<file path="config.mk">
export PLATFORM = asap7
export DESIGN_NAME = leaf_inject_sched
export DESIGN_NICKNAME = d
export VERILOG_FILES = /design/src/rtl/leaf_inject_sched.sv
export SDC_FILE = /design/constraint.sdc
export NUM_CORES = 1
export LEC_CHECK = 0
export ABC_AREA = 1
export BUFFER_PORTS_ARGS = -buffer_cell BUFx2_ASAP7_75t_R
export CAP_MARGIN = 20
export CORE_MARGIN = 2
export CORE_UTILIZATION = 57
export CORNER = BC
export DETAILED_ROUTE_END_ITERATION = 12
export PLACE_DENSITY_LB_ADDON = 0.15
export SETUP_SLACK_MARGIN = 20.0
export SLEW_MARGIN = 20
export SYNTH_ARGS = -nofsm -noshare
export SYNTH_HDL_FRONTEND = slang
export SYNTH_SLANG_ARGS = --single-unit
</file>
<file path="constraint.sdc">
# times in ps, capacitances in fF
create_clock -name clk -period 520 [get_ports clk]
set_clock_uncertainty 20 [all_clocks]
set_input_delay 0 -clock clk [delete_from_list [all_inputs] [get_ports clk]]
set_output_delay 0 -clock clk [all_outputs]
set_load 2 [all_outputs]
</file>
<file path="src/rtl/leaf_inject_sched.sv">
// leaf_inject_sched: round-robin injection of NUM_REQ local requesters into one BFT leaf port,
// holding packets across resend, with retry accounting and a registered receive path.

// One requester's slice of the arbiter: it wins when it is valid and no valid requester sits
// between the rr pointer and itself in the cyclic scan order.
module leaf_inject_lane #(
  parameter int NUM_REQ    = 4,
  parameter int LANE       = 0,
  parameter int PTR_W      = 2,
  parameter int ADDR_W     = 4,
  parameter int payload_sz = 43
) (
  input  logic [NUM_REQ-1:0]           req_valid,
  input  logic [PTR_W-1:0]             rr_ptr,
  input  logic                         grant_ok,
  input  logic [ADDR_W-1:0]            dest,
  input  logic [payload_sz-1:0]        payload,
  output logic                         ready,
  output logic [ADDR_W+payload_sz-1:0] pkt
);
  logic           ahead;
  logic           reached;
  logic [PTR_W:0] idx;

  always_comb begin
    ahead   = 1'b0;
    reached = 1'b0;
    idx     = '0;
    for (int k = 0; k < NUM_REQ; k++) begin
      idx = {1'b0, rr_ptr} + (PTR_W+1)'(k);
      if (idx >= (PTR_W+1)'(NUM_REQ)) idx = idx - (PTR_W+1)'(NUM_REQ);
      if (idx == (PTR_W+1)'(LANE)) reached = 1'b1;
      else if (!reached)          ahead   = ahead | req_valid[idx[PTR_W-1:0]];
    end
    ready = grant_ok & req_valid[LANE] & ~ahead;
  end

  assign pkt = {dest, payload};
endmodule

module leaf_inject_sched #(
  parameter  int num_leaves = 16,
  parameter  int payload_sz = 43,
  parameter  int p_sz       = 48,
  parameter  int NUM_REQ    = 4,
  parameter  int MAX_RETRY  = 255,
  localparam int ADDR_W     = $clog2(num_leaves),
  localparam int PKT_W      = ADDR_W + payload_sz
) (
  input  logic                         clk,
  input  logic                         reset_n,
  input  logic                         inject_en,
  input  logic [NUM_REQ-1:0]           req_valid,
  input  logic [NUM_REQ*ADDR_W-1:0]    req_dest,
  input  logic [NUM_REQ*payload_sz-1:0] req_payload,
  output logic [NUM_REQ-1:0]           req_ready,
  output logic [p_sz-1:0]              pe_interface,
  input  logic                         resend,
  input  logic [p_sz-1:0]              interface_pe,
  output logic                         rx_valid,
  output logic [p_sz-2:0]              rx_data,
  output logic [15:0]                  sent_cnt,
  output logic [15:0]                  retry_cnt,
  output logic                         stall_err
);
  localparam int PTR_W  = $clog2(NUM_REQ);
  localparam int HOLD_W = $clog2(MAX_RETRY + 1);

  typedef enum logic {IDLE, SEND} state_t;

  state_t                          state, state_nxt;
  logic [PTR_W-1:0]                rr_ptr, rr_nxt, win_idx;
  logic [HOLD_W-1:0]               hold_cnt;
  logic                            grant_ok, grant, accept, retry;
  logic [NUM_REQ-1:0]              lane_rdy;
  logic [NUM_REQ-1:0][PKT_W-1:0]   lane_pkt;
  logic [PKT_W-1:0]                win_pkt;

  // A held packet under resend blocks new grants; an accepted one may be replaced back-to-back.
  assign grant_ok = reset_n & inject_en & ((state == IDLE) | ~resend);
  assign accept   = (state == SEND) & ~resend;
  assign retry    = (state == SEND) & resend;

  for (genvar i = 0; i < NUM_REQ; i++) begin : g_lane
    leaf_inject_lane #(
      .NUM_REQ(NUM_REQ), .LANE(i), .PTR_W(PTR_W), .ADDR_W(ADDR_W), .payload_sz(payload_sz)
    ) u_lane (
      .req_valid (req_valid),
      .rr_ptr    (rr_ptr),
      .grant_ok  (grant_ok),
      .dest      (req_dest[i*ADDR_W +: ADDR_W]),
      .payload   (req_payload[i*payload_sz +: payload_sz]),
      .ready     (lane_rdy[i]),
      .pkt       (lane_pkt[i])
    );
  end

  assign req_ready = lane_rdy;
  assign grant     = |lane_rdy;

  // Grant is one-hot, so an AND-OR mux picks the winner's packet.
  always_comb begin
    win_pkt = '0;
    win_idx = '0;
    for (int i = 0; i < NUM_REQ; i++) begin
      if (lane_rdy[i]) begin
        win_pkt = win_pkt | lane_pkt[i];
        win_idx = PTR_W'(i);
      end
    end
    rr_nxt = (win_idx == PTR_W'(NUM_REQ - 1)) ? '0 : win_idx + 1'b1;
  end

  always_ff @(posedge clk or negedge reset_n) begin
    if (!reset_n) state <= IDLE;
    else          state <= state_nxt;
  end

  always_comb begin
    state_nxt = state;
    case (state)
      IDLE:    if (grant) state_nxt = SEND;
      SEND:    if (!resend && !grant) state_nxt = IDLE;
      default: state_nxt = IDLE;
    endcase
  end

  always_ff @(posedge clk or negedge reset_n) begin
    if (!reset_n) begin
      pe_interface <= '0;
      rr_ptr       <= '0;
      hold_cnt     <= '0;
      sent_cnt     <= '0;
      retry_cnt    <= '0;
      stall_err    <= 1'b0;
    end else begin
      if (grant) begin
        pe_interface <= {1'b1, win_pkt};
        rr_ptr       <= rr_nxt;
      end else if (accept) begin
        pe_interface <= '0;
      end
      if (accept) begin
        sent_cnt <= sent_cnt + 16'd1;
        hold_cnt <= '0;
      end
      if (retry) begin
        if (retry_cnt != 16'hFFFF)             retry_cnt <= retry_cnt + 16'd1;
        if (hold_cnt != HOLD_W'(MAX_RETRY))    hold_cnt  <= hold_cnt + 1'b1;
        // This resend is the MAX_RETRY-th one for the held packet.
        if (hold_cnt >= HOLD_W'(MAX_RETRY - 1)) stall_err <= 1'b1;
      end
    end
  end

  always_ff @(posedge clk or negedge reset_n) begin
    if (!reset_n) begin
      rx_valid <= 1'b0;
      rx_data  <= '0;
    end else begin
      rx_valid <= interface_pe[p_sz-1];
      if (interface_pe[p_sz-1]) rx_data <= interface_pe[p_sz-2:0];
    end
  end
endmodule

</file>
==> results of run 1 <==
-- through the flow --
step / cell area (µm²) / std cells / utilization (%)
2_1_floorplan: 147.3 / 1205 / -
3_3_place_gp: 173.8 / 1654 / 72.11
3_5_place_dp: 174.0 / 1655 / 72.20
4_1_cts: 206.0 / 2029 / 85.46
-- kinds of logic after synthesis --
logic type / count (synthesis) / synth area share (%)
xor gates and xnor gates: 22 / 2.498
buffers and inverters: 297 / 11.51
and+or+nand+nor: 409 / 34.36
DFF: 140 / 37.58
other: 1 / 0.03097
AOI/OAI and AO/OA: 197 / 14.03
-- Yosys cell counts, drive strengths merged --
cell type,n
AND2,13
DFFASRHQN,140
OAI22,1
AO32,4
AND3,5
TIEHI,1
AO21,107
AOI21,13
NAND2,139
OA21,5
NAND3,54
NOR2,186
XOR2,22
INV,247
OR5,2
AND4,2
BUF,50
NOR3,4
OR4,4
OAI21,67
==> run_results.csv, run 1 <==
group,metric,value,unit
clock_tree,cts_buffer_depth,2,
synth,synth.area.top_cells,"DFFASRHQNx1, NOR2x1, NAND3x2, INVx1, AO21x1",
die,start_util,58.60,%
run_status,error,"[ERROR DPL-0033] detailed placement checks failed during check placement.",
synth,synth_cells,1066,
clock_tree,clock_sinks,140,
global_routing,grt_max_degree,95,
placed_design,io_buffers,376,
run_status,stop_stage,"5_1_grt",
clock_tree,cts_made_buffers,17,
synth,synth_top_area_share,37.58,%
die,rows,57,
die,die_w,19.74,µm
placed_design,place.gp.congestion,0.5552,
placed_design,hpwl,2846,µm
synth,ys_ff_latch,140,
clock_tree,cts_root_buffer,"BUFx4",
placed_design,place_ws,176.6,ps
synth,synth_area,141.2,µm²
synth,yosysWarnings,1,
run_status,status,"did not finish",
clock_tree,cts_setup_buffers,0,
die,ios,377,
die,die-height,19.74,µm
clock_tree,cts_resized,0,
clock_tree,h-tree-depth,4,
synth,avgSynthCellArea,0.1325,µm²
clock_tree,ctsHoldBuffers,342,
synth,synth_cell_type_count,29,
synth,ys_seq_area_share,37.58,%
synth,yosys.area.top_type,"DFFASRHQNx1",
==> run 2, diff against run 1 <==
--- a/config.mk
+++ b/config.mk
@@ -9,11 +9,10 @@
 export BUFFER_PORTS_ARGS = -buffer_cell BUFx2_ASAP7_75t_R
 export CAP_MARGIN = 20
 export CORE_MARGIN = 2
-export CORE_UTILIZATION = 57
+export CORE_UTILIZATION = 40
 export CORNER = BC
 export DETAILED_ROUTE_END_ITERATION = 12
 export PLACE_DENSITY_LB_ADDON = 0.15
-export SETUP_SLACK_MARGIN = 20.0
 export SLEW_MARGIN = 20
 export SYNTH_ARGS = -nofsm -noshare
 export SYNTH_HDL_FRONTEND = slang
==> run_results.csv, run 2 <==
group,metric,value,unit
layout,post-route-util,67.32,%
detailed_routing,ant_nets,0,
clock_tree,clk_pin_slew_worst_paths,12,ps
layout,largest_reg_flops,48,
setup_path,cp_cell_sequence,"INVx4 -> NAND2x2 -> AOI21x1 -> NOR2x1 -> NAND2x2 -> BUFx3 -> NOR2x1 -> AO21x1 -> BUFx2 -> NOR2x1 -> BUFx2 -> BUFx2 -> BUFx2 -> NAND2x2 -> BUFx2",
setup_path,cp-start-kind,"register",
setup_path,path_common_cell,"BUFx2",
die,start_util,40.46,%
synth,synth_common_cells,"INVx1, NOR2x1, DFFASRHQNx1",
clock_tree,cts_resized,0,
die,rows,69,
detailed_routing,viasPerCell,5.718,
detailed_routing,wire_per_inst,1.916,µm
die,dieArea,519.4,µm²
timing,setup_viol,0,
run,cap_violations,0,
clock_tree,ctsHoldBuffers,344,
timing,fin_crit_sh,78.24,%
run_status,status,"finished, violations left",
timing,slew_headroom,18.15,%
global_routing,grt_pass1_wl,6049,µm
detailed_routing,vias,14120,
layout,largest_registers,"pe_interface x48, rx_data x47",
clock_tree,clock_latency,64,ps
min_path,hold_path_class,"in -> reg",
clock_tree,cts_setup_buffers,0,
placed_design,place_ws,159.7,ps
clock_tree,cts_made_buffers,17,
synth,yosys.cell_count.top_type,"INVx1",
setup_path,crit_arrival,444,ps
detailed_routing,route.detailed.drc,0,
setup_path,cpMaxStageDelayCell,"DFFASRHQNx1",
setup_path,critical_path.max_stage_delay,76,ps
layout,mostFrequentLayoutCell,"BUFx2",
detailed_routing,dr_wl_m3,2291,µm
power_and_ir_drop,p_leak,133.8,nW
clock_tree,cts_buffer_depth,2,
global_routing,grt_max_degree,102,
layout,layout-drive-gt1-share,56.35,%
synth,synthArstFlopShare,100.0,%
run_status,violations,"negative hold slack",
layout,syn_to_final_growth,66.40,%
synth,ys_ff_latch,140,
synth,synth_top_area_share,37.58,%
clock_tree,cts_tree,"done",
detailed_routing,drt-total-wl,4733,µm
synth,avgSynthCellArea,0.1325,µm²
synth,synth.area.top_cells,"DFFASRHQNx1, NOR2x1, NAND3x2, INVx1, AO21x1",
layout,top_register,"pe_interface",
global_routing,track_usage,9.279,%
clock_tree,h-tree-depth,4,
power_and_ir_drop,power.density,9311,nW/µm²
timing,period_minus_slack,406.9,ps
setup_path,crit_family,"buffers and inverters",
clock_tree,clock_sinks,140,
die,ios,377,
timing,hold_viol,23,
placed_design,place.gp.congestion,0.5752,
setup_path,cp_max_fo,38,
die,die-height,22.79,µm
power_and_ir_drop,peakVddDrop,3.000,mV
timing,worstMarginPinSlew,261.9,ps
layout,fin_nets,2565,
placed_design,hpwl,3014,µm
detailed_routing,dr_wl_m4,703,µm
detailed_routing,wl_m2,1433,µm
setup_path,required,557,ps
synth,ys.flop_type,"DFFASRHQNx1",
layout,insertedDiodeCount,0,
clock_tree,cts_root_buffer,"BUFx4",
setup_path,crit_type,"reg -> reg",
placed_design,io_buffers,376,
timing,fin_ws,113.1,ps
layout,most-common-layout-cells,"BUFx2, INVx1, NOR2x1",
timing,whs,-33.55,ps
timing,fmax,2458,MHz
timing,final.setup.tns,0,ps
detailed_routing,drt_iter0_markers,240,
synth,ys_seq_area_share,37.58,%
setup_path,endpoint_kind,"register",
setup_path,crit_buf_inv,7,
die,die_w,22.79,µm
global_routing,gr-total-overflow,0,
timing,rsz0062_at_grt,"no",
synth,synth_area,141.2,µm²
synth,yosysWarnings,1,
timing,maxSlewViolCount,0,
detailed_routing,firstDrtPassIters,4,
synth,synth_cells,1066,
synth,yosys.area.top_type,"DFFASRHQNx1",
die,core,349.1,µm²
global_routing,grt_pass1_vias,11390,
synth,synth_cell_type_count,29,
run 2: tightest hold or removal path, stage by stage:
cell     delay, ps
BUFx2           10
INVx1            6
OAI21x1          6
NOR2x1           7
BUFx2           14
NAND2x2          5
BUFx2           12
run 2: cells by family after synthesis:
group                  after synthesis  synth area share [%]
other                                1               0.03097
XOR/XNOR                            22                 2.498
AO/OA/AOI/OAI                      197                 14.03
AND/OR/NAND/NOR                    409                 34.36
flip-flops                         140                 37.58
buffers and inverters              297                 11.51
run 2: layout make-up:
cell class	instances	area, µm²
fill	1755	114.1
timing repair buffer	1147	84.18
multi-input combinational	628	71.92
sequential	140	53.07
inverter	247	10.95
tie	140	6.124
tap	138	4.024
clock buffer	21	3.980
clock inverter	9	0.7582
run 2: power breakdown:
group          leakage, nW  switching [mW]  internal (mW)  total, mW
Clock                 4.31           0.170          0.222      0.392
Sequential            15.6          0.0808          0.478      0.559
Combinational          114           0.644          0.593       1.24
Total                  134           0.895           1.29       2.19
run 2: per-layer routing:
metal / track usage (%) / vias to the layer above / share of wire [%]
M1: - / 5526 / -
M2: 18.37 / 7336 / 30
M3: 17.55 / 1010 / 48
M4: 5.789 / 249 / 15
M5: 4.119 / 2 / 6.4
M6: 0 / 0 / 0
M7: 0 / - / 0
run 2: through the flow:
| stage | area (µm²) | instances | hold WS [ps] | total power [mW] |
|---|---|---|---|---|
| 3_3_place_gp | 174.8 | 1681 | -10.98 | 1.503 |
| 3_5_place_dp | 175.1 | 1683 | -8.507 | 1.513 |
| 6_report | 235.0 | 2470 | -33.55 | 2.188 |
| 4_1_cts | 204.9 | 2057 | -58.29 | 2.055 |
| 5_1_grt | 235.0 | 2470 | -34.90 | 2.273 |
| 2_1_floorplan | 147.3 | 1205 | -36.90 | 1.310 |
run 2: worst paths after layout:
kind	cells after the start	from	slack (ps)	end
max	15	rr_ptr[0]	113	pe_interface[23]
min	7	req_payload[103]	-34	pe_interface[17]
max reg2reg	15	rr_ptr[0]	113	pe_interface[23]
min reg2reg	1	stall_err	20	stall_err
max in group asynchronous	6	reset_n	408	pe_interface[20]
min in group asynchronous	6	reset_n	-1	retry_cnt[7]
No activity file was read; power rests on OpenSTA's default activity.
==> run 3, diff against run 2 <==
==> constraint.sdc (replaced) <==
# times in ps, capacitances in fF
create_clock -name clk -period 415 [get_ports clk]
set_clock_uncertainty 20 [all_clocks]
set_input_delay 0 -clock clk [delete_from_list [all_inputs] [get_ports clk]]
set_output_delay 0 -clock clk [all_outputs]
set_load 2 [all_outputs]
==> run_results.csv, run 3 (same netlist as run 2, synthesis figures left out) <==
group,metric,value,unit
run_status,status,"finished, violations left",
run_status,violations,"negative hold slack",
die,die-height,22.79,µm
global_routing,track_usage,9.428,%
layout,mostFrequentLayoutCell,"BUFx2",
run,cap_violations,0,
layout,syn_to_final_growth,68.50,%
layout,largest_reg_flops,48,
clock_tree,cts_root_buffer,"BUFx4",
placed_design,place.gp.congestion,0.5762,
layout,multi_input_area,71.92,µm²
die,core,349.1,µm²
setup_path,reg2reg_from,"rr_ptr[0]",
setup_path,crit_arrival,433,ps
detailed_routing,vias,14320,
layout,seqCellArea,53.07,µm²
detailed_routing,drt-total-wl,4816,µm
die,die_w,22.79,µm
timing,whs,-33.37,ps
placed_design,hpwl,3047,µm
die,dieArea,519.4,µm²
die,ios,377,
global_routing,grt_pass1_wl,6143,µm
timing,fin_crit_sh,97.43,%
clock_tree,clock_latency,66,ps
min_path,hold_path_class,"in -> reg",
clock_tree,h-tree-depth,4,
detailed_routing,drt_iter0_markers,260,
power_and_ir_drop,peakVddDrop,3.950,mV
power_and_ir_drop,power.density,11890,nW/µm²
timing,fmax,2473,MHz
detailed_routing,ant_nets,0,
timing,final.setup.tns,0,ps
layout,most-common-layout-cells,"BUFx2, INVx1, NOR2x1",
layout,post-route-util,68.17,%
global_routing,gr-total-overflow,0,
setup_path,cp-start-kind,"register",
global_routing,grt_max_degree,63,
detailed_routing,wire_per_inst,1.933,µm
layout,largest_registers,"pe_interface x48, rx_data x47",
clock_tree,cts_resized,0,
layout,nFillCells,1714,
timing,maxSlewViolCount,0,
clock_tree,cts_tree,"done",
setup_path,crit_path_start,"rr_ptr[0]",
clock_tree,clock_sinks,140,
min_path,hp-start,"req_payload[4]",
setup_path,required,443,ps
placed_design,io_buffers,376,
detailed_routing,route.detailed.drc,0,
detailed_routing,firstDrtPassIters,4,
setup_path,endpoint_kind,"register",
clock_tree,cts_made_buffers,17,
timing,period_minus_slack,404.3,ps
global_routing,grt_pass1_vias,11690,
layout,layout-drive-gt1-share,56.74,%
clock_tree,ctsHoldBuffers,348,
setup_path,crit_type,"reg -> reg",
timing,worstMarginPinSlew,212.8,ps
layout,fin_nets,2584,
die,start_util,40.46,%
timing,setup_viol,0,
setup_path,cp_max_fo,48,
layout,top_register,"pe_interface",
clock_tree,cts_setup_buffers,0,
timing,slew_headroom,33.52,%
clock_tree,clk_pin_slew_worst_paths,13,ps
min_path,hold_depth,6,
setup_path,rr_worst_depth,16,
power_and_ir_drop,p_leak,136.0,nW
timing,hold_viol,35,
timing,rsz0062_at_grt,"no",
layout,insertedDiodeCount,0,
detailed_routing,viasPerCell,5.747,
die,rows,69,
clock_tree,cts_buffer_depth,2,
==> run 3: cell count changes in the layout (fill, tap and decap cells not counted) <==
cell and change:
BUFx6f +2, BUFx12 +3, BUFx10 +1, BUFx3 +5, CKINVDCx5p33 +1, INVx4 -1
INVx3 -1, BUFx8 +1, CKINVDCx6p67 +1, BUFx2 +9
==> run 3: cell type report <==
type	instances	area share (%)
clock buffer	23	1.979
clock inverter	9	0.5330
inverter	247	4.601
multi-input combinational	628	30.22
sequential	140	22.30
tap	138	1.691
tie	140	2.573
timing repair buffer	1166	36.10
==> run 3: metal layers <==
metal	up-vias	global-route usage, %	wire length, µm
M3	983	17.81	2286
M6	0	0	0
M5	2	4.189	329
M7	-	0	0
M2	7500	18.75	1510
M1	5565	-	-
M4	265	5.835	689
==> run 3: path summary, 6_finish.rpt <==
path | endpoint | slack, ps
setup / recovery | pe_interface[25] | 11
hold / removal | pe_interface[4] | -33
setup reg to reg | pe_interface[25] | 11
hold reg to reg | pe_interface[47] | 19
max in group asynchronous | pe_interface[28] | 268
min in group asynchronous | retry_cnt[12] | 7
==> run 3: through the flow <==
stage | worst slack (ps) | std cells | power, mW | area (µm²)
after floorplan | 164.9 | 1205 | 1.642 | 147.3
after global placement | 98.65 | 1690 | 1.894 | 175.8
after detailed placement | 96.39 | 1691 | 1.904 | 176.0
after CTS | 49.49 | 2071 | 2.646 | 207.4
after global routing | 12.86 | 2491 | 2.934 | 238.0
final | 10.66 | 2491 | 2.829 | 238.0
==> run 3: critical path: stages, from the launching register on <==
cell and delay, ps:
DFFASRHQNx1 77, INVx4 18, NAND3x1 18, NAND2x2 16
OAI21x1 16, NAND2x2 10, BUFx6f 21, NOR2x1 20
AO21x1 15, BUFx2 14, NOR2x1 6, BUFx2 13
BUFx2 12, BUFx2 14, NAND2x2 8, BUFx2 12
BUFx2 12
==> run 3: report_power, final <==
group          internal (mW)  total [mW]  leakage (nW)  switching, mW
combinational          0.755        1.57           115          0.814
sequential             0.598       0.699          15.6          0.100
clock                  0.334       0.561          5.15          0.227
total                   1.69        2.83           136           1.14
==> run 4, diff against run 3 <==
--- a/config.mk
+++ b/config.mk
@@ -16,4 +16,6 @@
 export SLEW_MARGIN = 20
 export SYNTH_ARGS = -nofsm -noshare
 export SYNTH_HDL_FRONTEND = slang
+export SYNTH_HIERARCHICAL = 1
+export SYNTH_MINIMUM_KEEP_SIZE = 0
 export SYNTH_SLANG_ARGS = --single-unit
==> run_results.csv, run 4 <==
group,metric,value,unit
power_and_ir_drop,combPwrFrac,48.3,%
synth,synthArstFlopShare,100.0,%
power_and_ir_drop,p_int,1.475,mW
timing,fin_crit_sh,100.6,%
layout,mostFrequentLayoutCell,"BUFx2",
setup_path,cpMaxStageDelayCell,"DFFASRHQNx1",
synth,ys_seq_area_share,40.24,%
placed_design,hpwl,2782,µm
detailed_routing,firstDrtPassIters,4,
setup_path,crit_type,"reg -> reg",
clock_tree,cts_root_buffer,"BUFx4",
die,die-height,22.16,µm
power_and_ir_drop,power.density,11280,nW/µm²
die,core,322.4,µm²
timing,period_minus_slack,417.3,ps
global_routing,grt_pass1_wl,5491,µm
setup_path,cp_cell_sequence,"INVx3 -> NAND2x2 -> AND3x1 -> AND2x4 -> NAND2x2 -> NOR2x2 -> BUFx3 -> AOI221x1 -> BUFx2 -> BUFx2 -> BUFx2 -> NAND2x1 -> BUFx2",
placed_design,place.gp.congestion,0.5971,
clock_tree,clock_sinks,140,
run,cap_violations,0,
timing,hold_viol,55,
layout,top_register,"pe_interface",
synth,ys.flop_type,"DFFASRHQNx1",
layout,largest_registers,"pe_interface x48, rx_data x47",
timing,whs,-68.22,ps
synth,yosys.cell_count.top_type,"BUFx2",
timing,setup_viol,2,
synth,synth_cell_type_count,28,
die,start_util,40.91,%
setup_path,endpoint_kind,"register",
detailed_routing,vias,12560,
setup_path,cp_max_fo,48,
clock_tree,clk_pin_slew_worst_paths,12,ps
run_status,violations,"negative hold slack, negative setup slack",
power_and_ir_drop,peakVddDrop,4.727,mV
min_path,hold_path_class,"in -> reg",
detailed_routing,viasPerCell,5.896,
layout,fin_nets,2229,
timing,fin_ws,-2.300,ps
detailed_routing,ant_nets,0,
setup_path,required,443,ps
setup_path,path_common_cell,"BUFx2",
clock_tree,ctsHoldBuffers,297,
clock_tree,clock_latency,63,ps
synth,yosys.area.top_type,"DFFASRHQNx1",
layout,syn_to_final_growth,57.44,%
run_status,status,"finished, violations left",
power_and_ir_drop,clkPwrFrac,23.2,%
setup_path,crit_arrival,446,ps
synth,synth_area,131.9,µm²
clock_tree,cts_tree,"done",
synth,synth_common_cells,"BUFx2, INVx1, DFFASRHQNx1",
timing,worstMarginPinSlew,270.4,ps
layout,post-route-util,64.41,%
layout,layout-drive-gt1-share,56.76,%
timing,maxSlewViolCount,0,
setup_path,crit_family,"simple AND/OR/NAND/NOR gates",
die,dieArea,491.0,µm²
power_and_ir_drop,switching_power,0.8671,mW
global_routing,gr-total-overflow,0,
layout,most-common-layout-cells,"BUFx2, INVx1, DFFASRHQNx1, TIEHIx1, NAND2x1",
clock_tree,cts_made_buffers,17,
global_routing,track_usage,8.869,%
layout,final_cells,2130,
setup_path,critical_path.max_stage_delay,60,ps
clock_tree,cts_setup_buffers,0,
detailed_routing,drt_iter0_markers,178,
layout,largest_reg_flops,48,
placed_design,io_buffers,376,
setup_path,cp-start-kind,"register",
setup_path,crit_buf_inv,6,
clock_tree,cts_buffer_depth,2,
power_and_ir_drop,p_leak,109.8,nW
die,rows,66,
timing,fmax,2396,MHz
detailed_routing,wire_per_inst,1.998,µm
synth,synth_cells,1010,
power_and_ir_drop,p_seq_share,28.5,%
placed_design,place_inst,1442,
global_routing,grt_max_degree,104,
synth,synth.area.top_cells,"DFFASRHQNx1, BUFx2, NAND2x1, AOI221x1, NOR2x1",
synth,yosysWarnings,36,
clock_tree,cts_resized,0,
clock_tree,h-tree-depth,4,
power_and_ir_drop,switching_share,37.01,%
die,ios,377,
synth,synth_top_area_share,40.24,%
timing,slew_headroom,15.49,%
die,die_w,22.16,µm
layout,insertedDiodeCount,0,
synth,avgSynthCellArea,0.1306,µm²
synth,ys_ff_latch,140,
global_routing,grt_pass1_vias,10090,
detailed_routing,drt-total-wl,4255,µm
detailed_routing,route.detailed.drc,0,
run 4: changes by cell type in the layout (fill, tap and decap cells not counted), sizes merged, moves of 47 or more:
| cell | previous run | this run |
|---|---|---|
| AO22 | 0 | 47 |
| INV | 254 | 165 |
| NOR2 | 186 | 88 |
| NAND3 | 54 | 3 |
| AOI221 | 0 | 47 |
| AO21 | 107 | 53 |
| BUF | 1189 | 1063 |
run 4: logic make-up after synthesis:
kind of cell / Yosys count / share of synthesized area, %
buffers and inverters: 383 / 18.07
and+or+nand+nor: 267 / 19.14
AOI/OAI and AO/OA: 197 / 19.82
DFF: 140 / 40.24
xor gates and xnor gates: 22 / 2.697
other: 1 / 0.03316
run 4: worst reg2reg max path: cells and delay by family, from the launching register on:
kind / cells / stage delay [ps]
compound gates: 1 / 105
buf+inv: 6 / 109
flops: 1 / 60
simple gates: 6 / 111
run 4: final timing paths:
check,depth (start not counted),end,slack [ps],startpoint
max,13,pe_interface[29],-2,state
min,3,pe_interface[41],-68,req_payload[170]
max reg2reg,13,pe_interface[29],-2,state
max in group asynchronous,8,rx_data[18],280,reset_n
min in group asynchronous,8,pe_interface[47],4,reset_n
min reg2reg,1,hold_cnt[3],19,hold_cnt[3]
run 4: final cells by class:
class / instances / area [µm²]
flip-flops and latches: 140 / 53.07
clock buffers: 21 / 4.243
clock inverters: 11 / 1.997
well taps: 132 / 3.849
tie cells: 140 / 6.124
multi-input cells: 486 / 54.94
fillers: 1558 / 114.7
inverters: 158 / 7.071
repair buffers: 1042 / 76.36
run 4: power by group through the flow:
| stage | sequential, mW | combinational [mW] | clock (mW) |
|---|---|---|---|
| floorplan | 0.664 | 0.616 | 0 |
| global placement | 0.675 | 0.815 | 0 |
| detailed placement | 0.676 | 0.818 | 0 |
| CTS | 0.667 | 0.968 | 0.551 |
| global route | 0.675 | 1.19 | 0.567 |
| finish | 0.668 | 1.13 | 0.544 |
run 4: metal layers:
layer | GRT usage, % | vias up | routed length [µm]
M7 | 0 | - | 0
M3 | 16.55 | 956 | 1941
M5 | 3.300 | 0 | 280
M1 | - | 4824 | -
M6 | 0 | 0 | 0
M4 | 6.302 | 229 | 687
M2 | 17.71 | 6549 | 1346
run 4: through the flow:
step	setup WS, ps	hold WS, ps	power, mW	TNS, ps	area [µm²]
global placement	61.28	-6.005	1.490	0	153.6
detailed placement	55.10	-5.921	1.494	0	153.6
finish	-2.300	-68.22	2.342	-4.015	207.6
floorplan	97.71	-36.90	1.281	0	138.0
CTS	39.77	-72.18	2.186	0	181.5
global route	-2.597	-70.91	2.430	-6.274	207.6
